==> config.mk <==
export PLATFORM = ihp-sg13g2
export DESIGN_NAME = pwls_i2s_serializer
export DESIGN_NICKNAME = d
export VERILOG_FILES = /design/src/rtl/pwls_i2s_serializer_pkg.sv /design/src/rtl/pwls_i2s_serializer_timing.sv /design/src/rtl/pwls_i2s_serializer.sv
export SDC_FILE = /design/constraint.sdc
export NUM_CORES = 1
export LEC_CHECK = 0
export BUFFER_PORTS_ARGS = -buffer_cell sg13g2_buf_1
export CELL_PAD_IN_SITES_DETAIL_PLACEMENT = 2
export CELL_PAD_IN_SITES_GLOBAL_PLACEMENT = 2
export CORE_MARGIN = 18
export CORE_UTILIZATION = 41
export CTS_CLUSTER_DIAMETER = 150
export DETAILED_ROUTE_END_ITERATION = 16
export PLACE_DENSITY_LB_ADDON = 0.3
export SETUP_SLACK_MARGIN = 0.2
export SYNTH_ARGS = -nofsm -noshare
export SYNTH_HDL_FRONTEND = slang
export SYNTH_SLANG_ARGS = --single-unit
export TNS_END_PERCENT = 20
==> constraint.sdc <==
create_clock -name clk -period 1.1 [get_ports clk]
set_input_delay 0.165 -clock clk [delete_from_list [all_inputs] [get_ports clk]]
set_output_delay 0.165 -clock clk [all_outputs]
set_load 0.005 [all_outputs]
==> src/rtl/pwls_i2s_serializer_pkg.sv <==
// Shared definitions for the I2S serializer: default slot geometry and the
// offset-binary to left-justified two's-complement sample conversion.
package pwls_i2s_serializer_pkg;

  localparam int SLOT_BITS_DEF = 16;
  localparam int BCLK_DIV_DEF  = 2;
  localparam int CONV_W        = 32;

  // Flip the MSB so offset-binary becomes two's complement, then push the
  // sample up against the slot MSB; the shift leaves the LSBs zero-filled.
  // Slots wider than CONV_W are not supported.
  function automatic logic [CONV_W-1:0] to_slot(input logic [CONV_W-1:0] raw,
                                                input int bits,
                                                input int slot_bits);
    logic [CONV_W-1:0] v;
    v = raw;
    v[bits-1] = ~v[bits-1];
    return v << (slot_bits - bits);
  endfunction

endpackage

==> src/rtl/pwls_i2s_serializer_timing.sv <==
// I2S timing generator: divides clk down to bclk, counts bit positions and
// derives the word-select with its one-bit lead ahead of each slot MSB.
module pwls_i2s_timing
  import pwls_i2s_serializer_pkg::*;
#(
  parameter int SLOT_BITS = SLOT_BITS_DEF,
  parameter int BCLK_DIV  = BCLK_DIV_DEF
) (
  input  logic clk,
  input  logic reset,
  input  logic en,
  output logic bclk,
  output logic lrck,
  output logic fall_evt,
  output logic frame_start,
  output logic slot_start
);

  localparam int DIV_W = (BCLK_DIV > 1) ? $clog2(BCLK_DIV) : 1;
  localparam int BIT_W = $clog2(2 * SLOT_BITS);
  localparam logic [BIT_W-1:0] BIT_LAST = BIT_W'(2 * SLOT_BITS - 1);

  logic [DIV_W-1:0] div_q, div_d;
  logic             bclk_q, bclk_d;
  logic [BIT_W-1:0] bit_cnt_q, bit_cnt_d;
  logic             lrck_q, lrck_d;
  logic [BIT_W-1:0] bit_next;
  logic             div_wrap;

  assign div_wrap    = en && (div_q == DIV_W'(BCLK_DIV - 1));
  assign fall_evt    = div_wrap && bclk_q;
  assign bit_next    = (bit_cnt_q == BIT_LAST) ? '0 : bit_cnt_q + 1'b1;
  assign frame_start = (bit_next == '0);
  assign slot_start  = frame_start || (bit_next == BIT_W'(SLOT_BITS));

  always_comb begin
    div_d     = div_q;
    bclk_d    = bclk_q;
    bit_cnt_d = bit_cnt_q;
    lrck_d    = lrck_q;
    if (!en) begin
      div_d     = '0;
      bclk_d    = 1'b0;
      bit_cnt_d = BIT_LAST;
      lrck_d    = 1'b0;
    end else if (div_wrap) begin
      div_d  = '0;
      bclk_d = ~bclk_q;
      if (bclk_q) begin
        bit_cnt_d = bit_next;
        // Right channel spans the last bit of the left slot up to the
        // second-to-last bit of the right slot.
        lrck_d = (bit_next >= BIT_W'(SLOT_BITS - 1)) &&
                 (bit_next <= BIT_W'(2 * SLOT_BITS - 2));
      end
    end else begin
      div_d = div_q + 1'b1;
    end
  end

  always_ff @(posedge clk) begin
    if (reset) begin
      div_q     <= '0;
      bclk_q    <= 1'b0;
      bit_cnt_q <= BIT_LAST;
      lrck_q    <= 1'b0;
    end else begin
      div_q     <= div_d;
      bclk_q    <= bclk_d;
      bit_cnt_q <= bit_cnt_d;
      lrck_q    <= lrck_d;
    end
  end

  assign bclk = bclk_q;
  assign lrck = lrck_q;

endmodule

==> src/rtl/pwls_i2s_serializer.sv <==
// Mix-sample to I2S serializer: one-entry holding register, per-frame sample
// latch (repeated on underrun) and an MSB-first shift register per slot.
module pwls_i2s_serializer
  import pwls_i2s_serializer_pkg::*;
#(
  parameter int BITS      = 12,
  parameter int SLOT_BITS = SLOT_BITS_DEF,
  parameter int BCLK_DIV  = BCLK_DIV_DEF
) (
  input  logic            clk,
  input  logic            reset,
  input  logic            en,
  input  logic [BITS-1:0] in_sample,
  input  logic            in_valid,
  output logic            in_ready,
  output logic            bclk,
  output logic            lrck,
  output logic            sdata,
  output logic            underrun,
  input  logic            underrun_clr
);

  logic                 fall_evt;
  logic                 frame_start;
  logic                 slot_start;
  logic                 load;
  logic                 accept;
  logic                 underrun_set;
  logic [SLOT_BITS-1:0] conv_slot;

  logic [BITS-1:0]      hold_data_q, hold_data_d;
  logic                 hold_full_q, hold_full_d;
  logic [SLOT_BITS-1:0] frame_sample_q, frame_sample_d;
  logic [SLOT_BITS-1:0] shift_q, shift_d;
  logic                 underrun_q, underrun_d;

  pwls_i2s_timing #(
    .SLOT_BITS (SLOT_BITS),
    .BCLK_DIV  (BCLK_DIV)
  ) u_timing (
    .clk         (clk),
    .reset       (reset),
    .en          (en),
    .bclk        (bclk),
    .lrck        (lrck),
    .fall_evt    (fall_evt),
    .frame_start (frame_start),
    .slot_start  (slot_start)
  );

  assign conv_slot    = SLOT_BITS'(to_slot(CONV_W'(hold_data_q), BITS, SLOT_BITS));
  assign accept       = in_valid && !hold_full_q;
  assign load         = fall_evt && frame_start;
  assign underrun_set = load && !hold_full_q;

  always_comb begin
    hold_data_d    = hold_data_q;
    hold_full_d    = hold_full_q;
    frame_sample_d = frame_sample_q;
    shift_d        = shift_q;
    underrun_d     = underrun_q;

    if (accept) hold_data_d = in_sample;

    // A sample arriving on an empty-register frame start waits a full frame.
    if (hold_full_q) hold_full_d = !load;
    else             hold_full_d = accept;

    if (load && hold_full_q) frame_sample_d = conv_slot;

    if (!en) begin
      shift_d = '0;
    end else if (fall_evt) begin
      if (slot_start) shift_d = frame_sample_d;
      else            shift_d = {shift_q[SLOT_BITS-2:0], 1'b0};
    end

    underrun_d = underrun_set || (underrun_q && !underrun_clr);
  end

  always_ff @(posedge clk) begin
    if (reset) begin
      hold_full_q    <= 1'b0;
      frame_sample_q <= '0;
      shift_q        <= '0;
      underrun_q     <= 1'b0;
    end else begin
      hold_full_q    <= hold_full_d;
      frame_sample_q <= frame_sample_d;
      shift_q        <= shift_d;
      underrun_q     <= underrun_d;
    end
  end

  always_ff @(posedge clk) begin
    hold_data_q <= hold_data_d;
  end

  assign in_ready = !hold_full_q;
  assign sdata    = shift_q[SLOT_BITS-1];
  assign underrun = underrun_q;

endmodule

-- Word level (Yosys, flattened, before mapping)
Cells that the tools add are included.
- bits in read-only memories: 0
- memory bits (writable): 0
- output and inout bits: 5
- bits in latches: 0
- memories: 0
- bits in registers: 54
- reductions and logical operators: 17
- shifts and indexed selects: 0
- div/mod/pow operators: 0
- $add $sub $neg: 2
- muxes and demuxes: 4
- eq/ne operators: 2
- bitwise gates (word level): 3
- order comparisons: 2
- multipliers: 0
- operators with widths (operator ; count):
    16-bit two-way mux ; 2
    5-bit equality test, second input constant ; 2
    1-bit logical AND ; 8
    5-bit by 1-bit adder with 5-bit output, second input constant ; 1
    5-bit by 4-bit greater-or-equal comparator with 1-bit output, second input constant ; 1
    5-bit <= comparator, second input constant ; 1
    5-bit logical NOT ; 1
    5-bit two-way mux ; 1
    1-bit logical NOT ; 3
    1-bit NOT ; 3
    3-bit OR reduction ; 1
    1-bit logical OR ; 2
    2-bit AND reduction ; 1
    2-bit OR reduction ; 1
    1-bit adder, second input constant ; 1
    1-bit two-way mux ; 1

-- Depth between registers and ports, before layout
Gate-level depths: netlist of the first run.
- depth in word-level cells: 7
- gate-level depth with buffers: 7

-- Cells and area by module
A second synthesis of the first run with hierarchy kept.
- cells, all modules: 270
- area total of the unflattened synthesis: 5114.7 sq um
- by module, submodules not included (module ; cells each ; sequential area each (sq um) ; area each (sq um) ; times used):
    pwls_i2s_serializer ; 233 ; 2253.5 ; 4407.1 ; 1
    pwls_i2s_timing ; 37 ; 391.9 ; 707.6 ; 1

-- Least setup slack after synthesis of the first run
No wires, ideal clock.
- kind: reg-to-reg
- from: register u_timing.div_q
- to: register frame_sample_q[10]
- required time: 0.972 ns
- cell stages (with the launch flop): 7
- arrival: 0.831 ns
- setup slack: 0.141 ns
- setup time: 0.128 ns
- buffers on the path: 2
- cells stage by stage: dfrbpq_1 > nand4_1 > buf_4 > nor3_2 > buf_8 > nand2_2 > a21oi_2
- word-level cells in the longest chain between the ends: 5
- RTL lines (item ; line ; text):
    start, declared ; pwls_i2s_serializer_timing.sv:23 ; logic [DIV_W-1:0] div_q, div_d;
    start signal, assigned ; pwls_i2s_serializer_timing.sv:68 ; div_q <= div_d;
    1-bit logical AND ; pwls_i2s_serializer_timing.sv:30 ; assign div_wrap = en && (div_q == DIV_W'(BCLK_DIV - 1));
    1-bit logical AND ; pwls_i2s_serializer_timing.sv:31 ; assign fall_evt = div_wrap && bclk_q;
    1-bit logical AND ; pwls_i2s_serializer.sv:53 ; assign load = fall_evt && frame_start;
    1-bit logical AND ; pwls_i2s_serializer.sv:69 ; if (load && hold_full_q) frame_sample_d = conv_slot;
    16-bit two-way mux ; pwls_i2s_serializer.sv:69 ;
    end signal, assigned ; pwls_i2s_serializer.sv:89 ; frame_sample_q <= frame_sample_d;
    end, declared ; pwls_i2s_serializer.sv:33 ; logic [SLOT_BITS-1:0] frame_sample_q, frame_sample_d;
Every way passes these cells.
A chain may end at the register's enable or synchronous reset.

-- Worst setup path in the final report of the first run
- from: register u_timing.bit_cnt_q[0]
- to: register frame_sample_q[15]
- word-level cells in the longest chain between the ends: 6
- RTL lines (item ; line ; text):
    start, declared ; pwls_i2s_serializer_timing.sv:25 ; logic [BIT_W-1:0] bit_cnt_q, bit_cnt_d;
    start signal, assigned ; pwls_i2s_serializer_timing.sv:70 ; bit_cnt_q <= bit_cnt_d;
    5-bit by 1-bit adder with 5-bit output / 5-bit equality test (equally long branches) ; pwls_i2s_serializer_timing.sv:32 ; assign bit_next = (bit_cnt_q == BIT_LAST) ? '0 : bit_cnt_q + 1'b1;
    5-bit two-way mux * ; pwls_i2s_serializer_timing.sv:32 ;
    5-bit logical NOT * ; pwls_i2s_serializer_timing.sv:33 ; assign frame_start = (bit_next == '0);
    1-bit logical AND * ; pwls_i2s_serializer.sv:53 ;
    1-bit logical AND * ; pwls_i2s_serializer.sv:69 ;
    16-bit two-way mux * ; pwls_i2s_serializer.sv:69 ;
Every way passes the cells marked *; elsewhere a longest branch is shown, timed or not.

==> results of run 1 <==
[what timing repair did]
item | in CTS | in global routing
resized for setup | 35 | 22
endpoints found under the setup margin | 38 | 50
hold endpoints to repair | 0 | 0
pin swaps | 11 | 23
setup buffers | 12 | 7
[path summary, 6_finish.rpt]
path              cells past startpoint                  start                  to
hold / removal                        2           in_sample[1]      hold_data_q[1]
hold reg to reg                       1      frame_sample_q[1]   frame_sample_q[1]
setup / recovery                      6  u_timing.bit_cnt_q[0]  frame_sample_q[15]
setup reg to reg                      6  u_timing.bit_cnt_q[0]  frame_sample_q[15]
[synthesized netlist by cell type, types with 6 or more instances]
library cell / n
sg13g2_a21oi_1: 15
sg13g2_o21ai_1: 35
sg13g2_nand3_1: 15
sg13g2_nand2_2: 10
sg13g2_dfrbpq_1: 54
sg13g2_buf_2: 7
sg13g2_nor2_1: 7
sg13g2_a21oi_2: 9
sg13g2_mux2_1: 12
sg13g2_and2_1: 6
sg13g2_nand2_1: 36
[through the flow]
step	setup TNS, ns	utilization
floorplan	0	-
global placement	0	0.490
detailed placement	-0.193	0.490
CTS	0	0.533
global route	-1.09	0.548
finish	-0.117	0.548
[registers in the layout, indices dropped and copies added (netlist names)]
| register | cells |
|---|---|
| u_timing.bclk | 1 |
| shift_q | 16 |
| hold_full_q | 1 |
| u_timing.lrck | 1 |
| hold_data_q | 12 |
| u_timing.bit_cnt_q | 5 |
| u_timing.div_q | 1 |
| underrun | 1 |
| frame_sample_q | 16 |
[layer usage]
layer	vias up	part of all wire	wire [um]
Metal3	75	0.40	4960
Metal4	0	0.048	594
Metal5	-	0	0
Metal1	1101	-	-
Metal2	1101	0.55	6760
[placed cells by master, fill, tap and decap left out, types with 2 or more instances in the layout]
cell,n
sg13g2_a21oi_2,15
sg13g2_nor2_2,3
sg13g2_nor3_2,3
sg13g2_a21oi_1,9
sg13g2_dfrbpq_1,46
sg13g2_buf_2,13
sg13g2_nand4_1,4
sg13g2_buf_4,12
sg13g2_nor2_1,5
sg13g2_mux2_1,12
sg13g2_and2_1,5
sg13g2_dfrbpq_2,8
sg13g2_and4_1,2
sg13g2_xor2_1,3
sg13g2_nand2_2,15
sg13g2_nand3_1,15
sg13g2_o21ai_1,35
sg13g2_nand2b_1,2
sg13g2_nand2_1,31
sg13g2_buf_8,13
sg13g2_xnor2_1,3
sg13g2_a21o_1,2
sg13g2_tiehi,54
sg13g2_a22oi_1,4
sg13g2_buf_1,48
sg13g2_inv_1,4
[where the power goes]
group	switching, uW	internal (uW)	total (uW)
clock network	485	359	844
logic	114	95.1	209
registers	52.6	2690	2750
[area by class of cell]
cell class                      count  area [um2]
Fill cell                         670        4890
Tie cell                           54         392
Clock buffer                       14         167
Clock inverter                      2        10.9
Sequential cell                    54        2660
Timing Repair Buffer               73         826
Inverter                            3        18.1
Multi-Input combinational cell    176        1860
[worst reg2reg max path, delay by kind of cell, from the launching register on]
| kind | cells | stage delay [ns] |
|---|---|---|
| compound gates | 1 | 0.10 |
| flops | 1 | 0.22 |
| simple gates | 3 | 0.49 |
| buf+inv | 2 | 0.26 |
[cells by family (layout without fill, tap and decap cells)]
logic type / count (synthesis) / count (layout)
and+or+nand+nor: 92 / 92
AOI/OAI and AO/OA: 66 / 66
DFF: 54 / 54
buffers and inverters: 20 / 92
muxes: 12 / 12
xor gates and xnor gates: 6 / 6
other: 1 / 54
==> results.sh, run 1 <==
export IMPL_run_status="finished, violations left"
export IMPL_failed_checks="negative setup slack"
export IMPL_route_vias_total=2277
export IMPL_synth_flop_cell="sg13g2_dfrbpq_1"
export IMPL_netlist_area_um2=4670
export IMPL_boundaryPins=22
export IMPL_max_cap_violations=0
export IMPL_grt_util_metal2=0.207
export IMPL_synth_compound_gate_area_share=0.143
export IMPL_whs_ns=0.0977
export IMPL_nNetsFinal=388
export IMPL_pre_cts_ws_ns=-0.0373
export IMPL_setup_repair_after_global_routing_missed_its_margin="true"
export IMPL_leakage_component_of_the_power_uw=0.330
export IMPL_ctsHtreeMaxLevel=3
export IMPL_cts_tree="built"
export IMPL_detailedRoute_firstPassIterationCount=4
export IMPL_yosys_area_top_type="sg13g2_dfrbpq_1"
export IMPL_fraction_of_synthesized_cell_area_in_xor_and_xnor_cells=0.0187
export IMPL_core_um2=10800
export IMPL_critical_path_startpoint_type="register"
export IMPL_place_hpwl_um=7100
export IMPL_setup_viol=2
export IMPL_clk_pin_slew_worst_paths_ns=0.06
export IMPL_crit_chain="nand4_1 -> buf_2 -> buf_2 -> nor4_1 -> a21oi_1 -> nor2_1"
export IMPL_top_usage_layer="Metal2"
export IMPL_critical_path_top_delay_family="simple AND/OR/NAND/NOR gates"
export IMPL_synth_mux_area_frac=0.0466
export IMPL_vdd_drop_max_v=0.00642
export IMPL_global_route_usage_metal4=0.00321
export IMPL_dominant_combinational_cell_family_by_area_after_synthesis="simple AND/OR/NAND/NOR gates"
export IMPL_achievable_frequency_ghz=0.835
export IMPL_vias_per_cell=6.06
export IMPL_gp_congestion=0.486
export IMPL_post_place_cells=341
export IMPL_cts_max_path_buffers=2
export IMPL_drv_fanout=0
export IMPL_area_delta_synth_final_pct=27.2
export IMPL_design_area_um2=5940
export IMPL_cpMaxStageDelayCell="sg13g2_nor4_1"
export IMPL_antenna_found_initial=0
export IMPL_dieWidth_um=143
export IMPL_die_h_um=143
export IMPL_synth_seq_cells=54
export IMPL_metal3_track_demand_over_resource=0.113
export IMPL_critPathArrivalTime_ns=1.32
export IMPL_clk_latency_ns=0.25
export IMPL_post_detailed_placement_cell_area_um2=5300
export IMPL_syn_instance_count=251
export IMPL_timing_critical_path_slowest_cell_delay_ns=0.25
export IMPL_period_needed_ns=1.20
export IMPL_path_common_cell="sg13g2_buf_2"
export IMPL_fp_row_count=27
export IMPL_yosysWarnings=1
export IMPL_via_count_of_the_first_global_routing_pass=2455
export IMPL_rrSetupSlack_ns=-0.1
export IMPL_drive_above_1_share=0.231
export IMPL_synth_area_leaders="sg13g2_dfrbpq_1, sg13g2_o21ai_1, sg13g2_nand2_1, sg13g2_mux2_1, sg13g2_a21oi_1"
export IMPL_synth_simple_gate_area_share=0.174
export IMPL_setup_worst_path_end_class="register"
export IMPL_tcrit_tclk_final=1.09
export IMPL_max_slew_margin_rel=0.884
export IMPL_critical_path_buffer_and_inverter_count=2
export IMPL_grt_first_pass_wirelength_um=17200
export IMPL_drtIter0Drc=202
export IMPL_total_power_uw=3800
export IMPL_final_cell_count_no_fill=376
export IMPL_post_synth_num_cell_types=31
export IMPL_seq_area_frac_synth=0.567
export IMPL_overflow=0
export IMPL_grt_total_usage=0.0778
export IMPL_min_path_type="in -> reg"
export IMPL_drt_wl_total_um=12300
export IMPL_cts_num_sinks=54
export IMPL_initial_util=0.431
export IMPL_worst_slack_ns=-0.0980
export IMPL_design_die_area_um2=20400
export IMPL_critical_path_required_ns=1.22
export IMPL_post_route_drc_count=0
export IMPL_routed_wire_length_per_instance_um=32.8
export IMPL_power_density_nw_per_um2=640
export IMPL_cts_hold_buffers=0
export IMPL_buffers_added_on_ports=21
export IMPL_finalHoldViolations=0
export IMPL_worst_clock_skew_ns=0.0129
export IMPL_yosys_area_top_type_share=0.567
export IMPL_actual_transition_at_the_worst_max_transition_pin_ns=0.292
export IMPL_pin_count_of_the_biggest_net_entering_global_routing=9
export IMPL_drtAntennaViolNets=0
export IMPL_cts_root_buffer="sg13g2_buf_4"
export IMPL_tap_cell_count=0
export IMPL_crit_fanout=4
export IMPL_tritoncts_buffer_count=9
export IMPL_worst_setup_path_type="reg -> reg"
export IMPL_diodes=0
export IMPL_synth_avg_cell_area_um2=18.6
export IMPL_timing_max_transition_violations_final=0
(Power assumes the default switching activity.)
==> run 2, diff against run 1 <==
- MAX_ROUTING_LAYER: default -> Metal4
- TNS_END_PERCENT: 20 -> default
==> results.sh, run 2 (same netlist as run 1, synthesis figures left out) <==
export IMPL_run_status="completed"
export IMPL_drv_fanout=0
export IMPL_actual_transition_at_the_worst_max_transition_pin_ns=0.280
export IMPL_clk_pin_slew_worst_paths_ns=0.06
export IMPL_drtIter0Drc=138
export IMPL_setup_worst_path_end_class="register"
export IMPL_max_slew_margin_rel=0.888
export IMPL_dieWidth_um=143
export IMPL_clk_latency_ns=0.24
export IMPL_cts_root_buffer="sg13g2_buf_4"
export IMPL_worst_hold_path_endpoint="hold_data_q[0]"
export IMPL_tcrit_tclk_final=0.974
export IMPL_route_vias_total=2224
export IMPL_routed_wire_length_per_instance_um=31.8
export IMPL_drt_wl_total_um=11900
export IMPL_design_die_area_um2=20400
export IMPL_cts_tree="built"
export IMPL_worst_clock_skew_ns=0.0100
export IMPL_period_needed_ns=1.07
export IMPL_overflow=0
export IMPL_critical_path_startpoint_type="register"
export IMPL_pin_count_of_the_biggest_net_entering_global_routing=9
export IMPL_die_h_um=143
export IMPL_worst_setup_path_type="reg -> reg"
export IMPL_hold_path_startpoint="in_sample[0]"
export IMPL_setup_repair_after_global_routing_missed_its_margin="true"
export IMPL_vdd_drop_max_v=0.00866
export IMPL_diodes=0
export IMPL_nFillCells=658
export IMPL_cts_num_sinks=54
export IMPL_total_power_uw=3720
export IMPL_final_cell_count_no_fill=376
export IMPL_drtAntennaViolNets=0
export IMPL_cts_max_path_buffers=2
export IMPL_crit_fanout=8
export IMPL_post_route_drc_count=0
export IMPL_fp_row_count=27
export IMPL_grt_total_usage=0.0991
export IMPL_gp_congestion=0.601
export IMPL_buffers_added_on_ports=21
export IMPL_max_cap_violations=0
export IMPL_timing_setup_tns_ns=0
export IMPL_largest_registers="frame_sample_q (16), shift_q (16), hold_data_q (12)"
export IMPL_layout_cells_most_common="sg13g2_tiehi"
export IMPL_setup_viol=0
export IMPL_whs_ns=0.112
export IMPL_detailedRoute_firstPassIterationCount=4
export IMPL_power_density_nw_per_um2=621
export IMPL_tap_cell_count=0
export IMPL_layout_cells_most_common_list="sg13g2_tiehi, sg13g2_buf_1, sg13g2_dfrbpq_1, sg13g2_o21ai_1, sg13g2_nand2_1"
export IMPL_worst_hold_path_num_cells=2
export IMPL_critPathArrivalTime_ns=1.16
export IMPL_drive_above_1_share=0.237
export IMPL_core_um2=10800
export IMPL_pre_cts_ws_ns=-0.0329
export IMPL_initial_util=0.431
export IMPL_boundaryPins=22
export IMPL_crit_reg2reg_launch="u_timing.div_q"
export IMPL_vias_per_cell=5.91
export IMPL_achievable_frequency_ghz=0.934
export IMPL_tritoncts_buffer_count=9
export IMPL_leakage_component_of_the_power_uw=0.331
export IMPL_worstRegToRegCells=6
export IMPL_min_path_type="in -> reg"
export IMPL_critical_path_required_ns=1.18
export IMPL_ctsHtreeMaxLevel=3
export IMPL_grt_first_pass_wirelength_um=16100
export IMPL_nNetsFinal=393
export IMPL_rrSetupSlack_ns=0.03
export IMPL_antenna_found_initial=0
export IMPL_post_place_cells=339
export IMPL_finalHoldViolations=0
export IMPL_via_count_of_the_first_global_routing_pass=2406
export IMPL_timing_max_transition_violations_final=0
export IMPL_place_hpwl_um=6480
export IMPL_worst_slack_ns=0.0290
export IMPL_area_delta_synth_final_pct=28.4
export IMPL_r2r_end="shift_q[14]"
==> run 2: cell type report <==
class / instances / area (um2) / area share
flip-flops and latches: 54 / 2660 / 0.444
multi-input cells: 176 / 1890 / 0.315
repair buffers: 78 / 896 / 0.150
tie cells: 54 / 392 / 0.0654
clock buffers: 9 / 131 / 0.0218
inverters: 3 / 16.3 / 0.00272
clock inverters: 2 / 10.9 / 0.00182
==> run 2: where the power goes <==
part / internal (uW) / switching, uW / total (uW)
sequential: 2690 / 55.2 / 2750
clock: 309 / 464 / 773
combinational: 90.2 / 111 / 201
total: 3090 / 630 / 3720
==> run 2: how the worst max path moves through the flow <==
stage	from	to	slack, ns	depth (start not counted)
3_3_place_gp	en	shift_q[10]	0.04	7
4_1_cts	u_timing.bit_cnt_q[0]	frame_sample_q[14]	0.1	7
3_5_place_dp	en	shift_q[10]	-0.03	7
5_1_grt	u_timing.div_q	shift_q[14]	-0.02	6
2_1_floorplan	u_timing.div_q	frame_sample_q[10]	0.17	6
6_report	u_timing.div_q	shift_q[14]	0.03	6
==> run 2: layer usage <==
layer	vias to the layer above	track usage	routed length, um
Metal1	1113	-	-
Metal3	33	0.107	4760
Metal4	0	0	238
Metal2	1078	0.188	6940
Metal5	-	-	0
==> run 2: critical path: stages (launching register included) <==
cell	delay, ns
sg13g2_dfrbpq_2	0.21
sg13g2_buf_2	0.09
sg13g2_nand2_2	0.08
sg13g2_nor2_2	0.12
sg13g2_buf_4	0.15
sg13g2_o21ai_1	0.09
sg13g2_o21ai_1	0.18
==> run 2: timing repair <==
| item | CTS | global route |
|---|---|---|
| setup buffers | 18 | 8 |
| gates resized for setup | 43 | 15 |
| hold buffers | 0 | 0 |
| setup endpoints to repair | 35 | 45 |
| pin swaps | 28 | 20 |
==> run 2: through the flow <==
stage / utilization / area [um2]
global route: 0.554 / 5990
global placement: 0.490 / 5310
CTS: 0.541 / 5860
finish: 0.554 / 5990
detailed placement: 0.490 / 5310
floorplan: - / 5060
==> run 3, diff against run 2 <==
- CORE_UTILIZATION: 41 -> 44
- clock period: 1.1 -> 1.3 ns (I/O delays scaled with it)
==> results.sh, run 3 (same netlist as run 1, synthesis figures left out) <==
export IMPL_run_status="completed"
export IMPL_tap_cell_count=0
export IMPL_finalHoldViolations=0
export IMPL_vias_per_cell=5.87
export IMPL_drtAntennaViolNets=0
export IMPL_setup_worst_path_end_class="register"
export IMPL_post_route_drc_count=0
export IMPL_drive_above_1_share=0.175
export IMPL_boundaryPins=22
export IMPL_core_um2=10500
export IMPL_initial_util=0.445
export IMPL_diodes=0
export IMPL_gp_congestion=0.580
export IMPL_worst_setup_path_type="reg -> reg"
export IMPL_worst_hold_path_endpoint="underrun"
export IMPL_pin_count_of_the_biggest_net_entering_global_routing=9
export IMPL_tritoncts_buffer_count=9
export IMPL_nNetsFinal=376
export IMPL_timing_max_transition_violations_final=0
export IMPL_fp_row_count=27
export IMPL_cts_hold_buffers=0
export IMPL_rrSetupSlack_ns=0.11
export IMPL_grt_first_pass_wirelength_um=13900
export IMPL_area_of_the_multi_input_gates_um2=1820
export IMPL_layout_cells_most_common="sg13g2_tiehi"
export IMPL_design_die_area_um2=19300
export IMPL_post_route_util=0.534
export IMPL_intPower_uw=2610
export IMPL_post_place_cells=334
export IMPL_switching_share=0.163
export IMPL_overflow=0
export IMPL_achievable_frequency_ghz=0.840
export IMPL_nFillCells=660
export IMPL_worst_clock_skew_ns=0.0118
export IMPL_period_needed_ns=1.19
export IMPL_setup_repair_after_global_routing_missed_its_margin="true"
export IMPL_ctsHtreeMaxLevel=3
export IMPL_detailedRoute_firstPassIterationCount=4
export IMPL_drv_fanout=0
export IMPL_crit_fanout=7
export IMPL_route_vias_total=2106
export IMPL_crit_reg2reg_launch="u_timing.bit_cnt_q[4]"
export IMPL_worstRegToRegCells=6
export IMPL_max_slew_margin_rel=0.905
export IMPL_drtIter0Drc=109
export IMPL_buffers_added_on_ports=21
export IMPL_power_density_nw_per_um2=556
export IMPL_max_cap_violations=0
export IMPL_dieWidth_um=139
export IMPL_cts_max_path_buffers=2
export IMPL_area_delta_synth_final_pct=19.9
export IMPL_critPathArrivalTime_ns=1.29
export IMPL_routed_wire_length_per_instance_um=28.3
export IMPL_clk_pin_slew_worst_paths_ns=0.06
export IMPL_cts_root_buffer="sg13g2_buf_4"
export IMPL_place_hpwl_um=6830
export IMPL_setup_viol=0
export IMPL_largest_registers="frame_sample_q (16), shift_q (16), hold_data_q (12)"
export IMPL_layout_area_seq_um2=2650
export IMPL_worst_hold_path_num_cells=2
export IMPL_leakage_component_of_the_power_uw=0.324
export IMPL_whs_ns=0.121
export IMPL_clk_latency_ns=0.25
export IMPL_share_seq_of_total_power=0.745
export IMPL_final_cell_count_no_fill=359
export IMPL_layout_cells_most_common_list="sg13g2_tiehi, sg13g2_dfrbpq_1, sg13g2_buf_1, sg13g2_o21ai_1, sg13g2_nand2_1"
export IMPL_drt_wl_total_um=10200
export IMPL_p_switching_uw=507
export IMPL_min_path_type="in -> reg"
export IMPL_r2r_end="frame_sample_q[4]"
export IMPL_timing_setup_tns_ns=0
export IMPL_tcrit_tclk_final=0.916
export IMPL_total_power_uw=3110
export IMPL_hold_path_startpoint="reset"
export IMPL_actual_transition_at_the_worst_max_transition_pin_ns=0.238
export IMPL_via_count_of_the_first_global_routing_pass=2239
export IMPL_critical_path_required_ns=1.40
export IMPL_die_h_um=139
export IMPL_clkPwrFrac=0.206
export IMPL_cts_tree="built"
export IMPL_p_comb_frac=0.049
export IMPL_vdd_drop_max_v=0.00968
export IMPL_antenna_found_initial=0
export IMPL_cts_num_sinks=54
export IMPL_grt_total_usage=0.0899
export IMPL_critical_path_startpoint_type="register"
==> run 3: changes by cell type in the layout (fill, tap and decap cells not counted), sizes merged <==
cell	before	now
buf	87	70
==> run 3: how the worst max path moves through the flow <==
stage	start	endpoint	slack, ns	cells past startpoint
detailed placement	en	shift_q[12]	0.06	7
global placement	en	shift_q[15]	0.1	5
floorplan	u_timing.div_q	frame_sample_q[10]	0.34	6
global route	u_timing.bit_cnt_q[4]	frame_sample_q[4]	0.07	6
finish	u_timing.bit_cnt_q[4]	frame_sample_q[4]	0.11	6
CTS	u_timing.bit_cnt_q[2]	shift_q[13]	0.20	5
==> run 3: critical path, stage by stage, from the launching register on <==
cell             delay [ns]
sg13g2_dfrbpq_1        0.27
sg13g2_nand2_1         0.20
sg13g2_nor3_2          0.17
sg13g2_buf_8           0.12
sg13g2_buf_2           0.08
sg13g2_nand2_1         0.06
sg13g2_a21oi_1         0.13
==> run 3: metal layers <==
metal | wire length, um | track usage | vias to the layer above | share of wire
Metal1 | - | - | 1072 | -
Metal4 | 310 | 0 | 0 | 0.030
Metal5 | 0 | - | - | 0
Metal3 | 4180 | 0.0995 | 40 | 0.41
Metal2 | 5680 | 0.167 | 994 | 0.56
==> run 3: metrics by stage <==
step | area, um2 | worst slack (ns)
floorplan | 5050 | 0.341
global placement | 5200 | 0.0993
detailed placement | 5200 | 0.0641
CTS | 5390 | 0.205
global route | 5600 | 0.0673
finish | 5600 | 0.109
==> run 3: area by class of cell <==
type	instances	area share
Clock buffer	9	0.0233
Inverter	3	0.00292
Sequential cell	54	0.474
Multi-Input combinational cell	176	0.326
Timing Repair Buffer	61	0.102
Clock inverter	2	0.00194
Tie cell	54	0.0700
==> run 3: timing repair <==
item                       CTS  global route
pin swaps                    3             8
resized for setup            9            23
cloned                       0             0
setup buffers                4            10
setup endpoints to repair   21            24
==> run 3: power by group through the flow <==
| stage | logic, uW | registers, uW | clock network, uW |
|---|---|---|---|
| after floorplan | 103 | 2340 | 0 |
| after global placement | 129 | 2350 | 0 |
| after detailed placement | 134 | 2350 | 0 |
| after CTS | 137 | 2320 | 632 |
| after global routing | 172 | 2320 | 722 |
| final | 153 | 2320 | 640 |
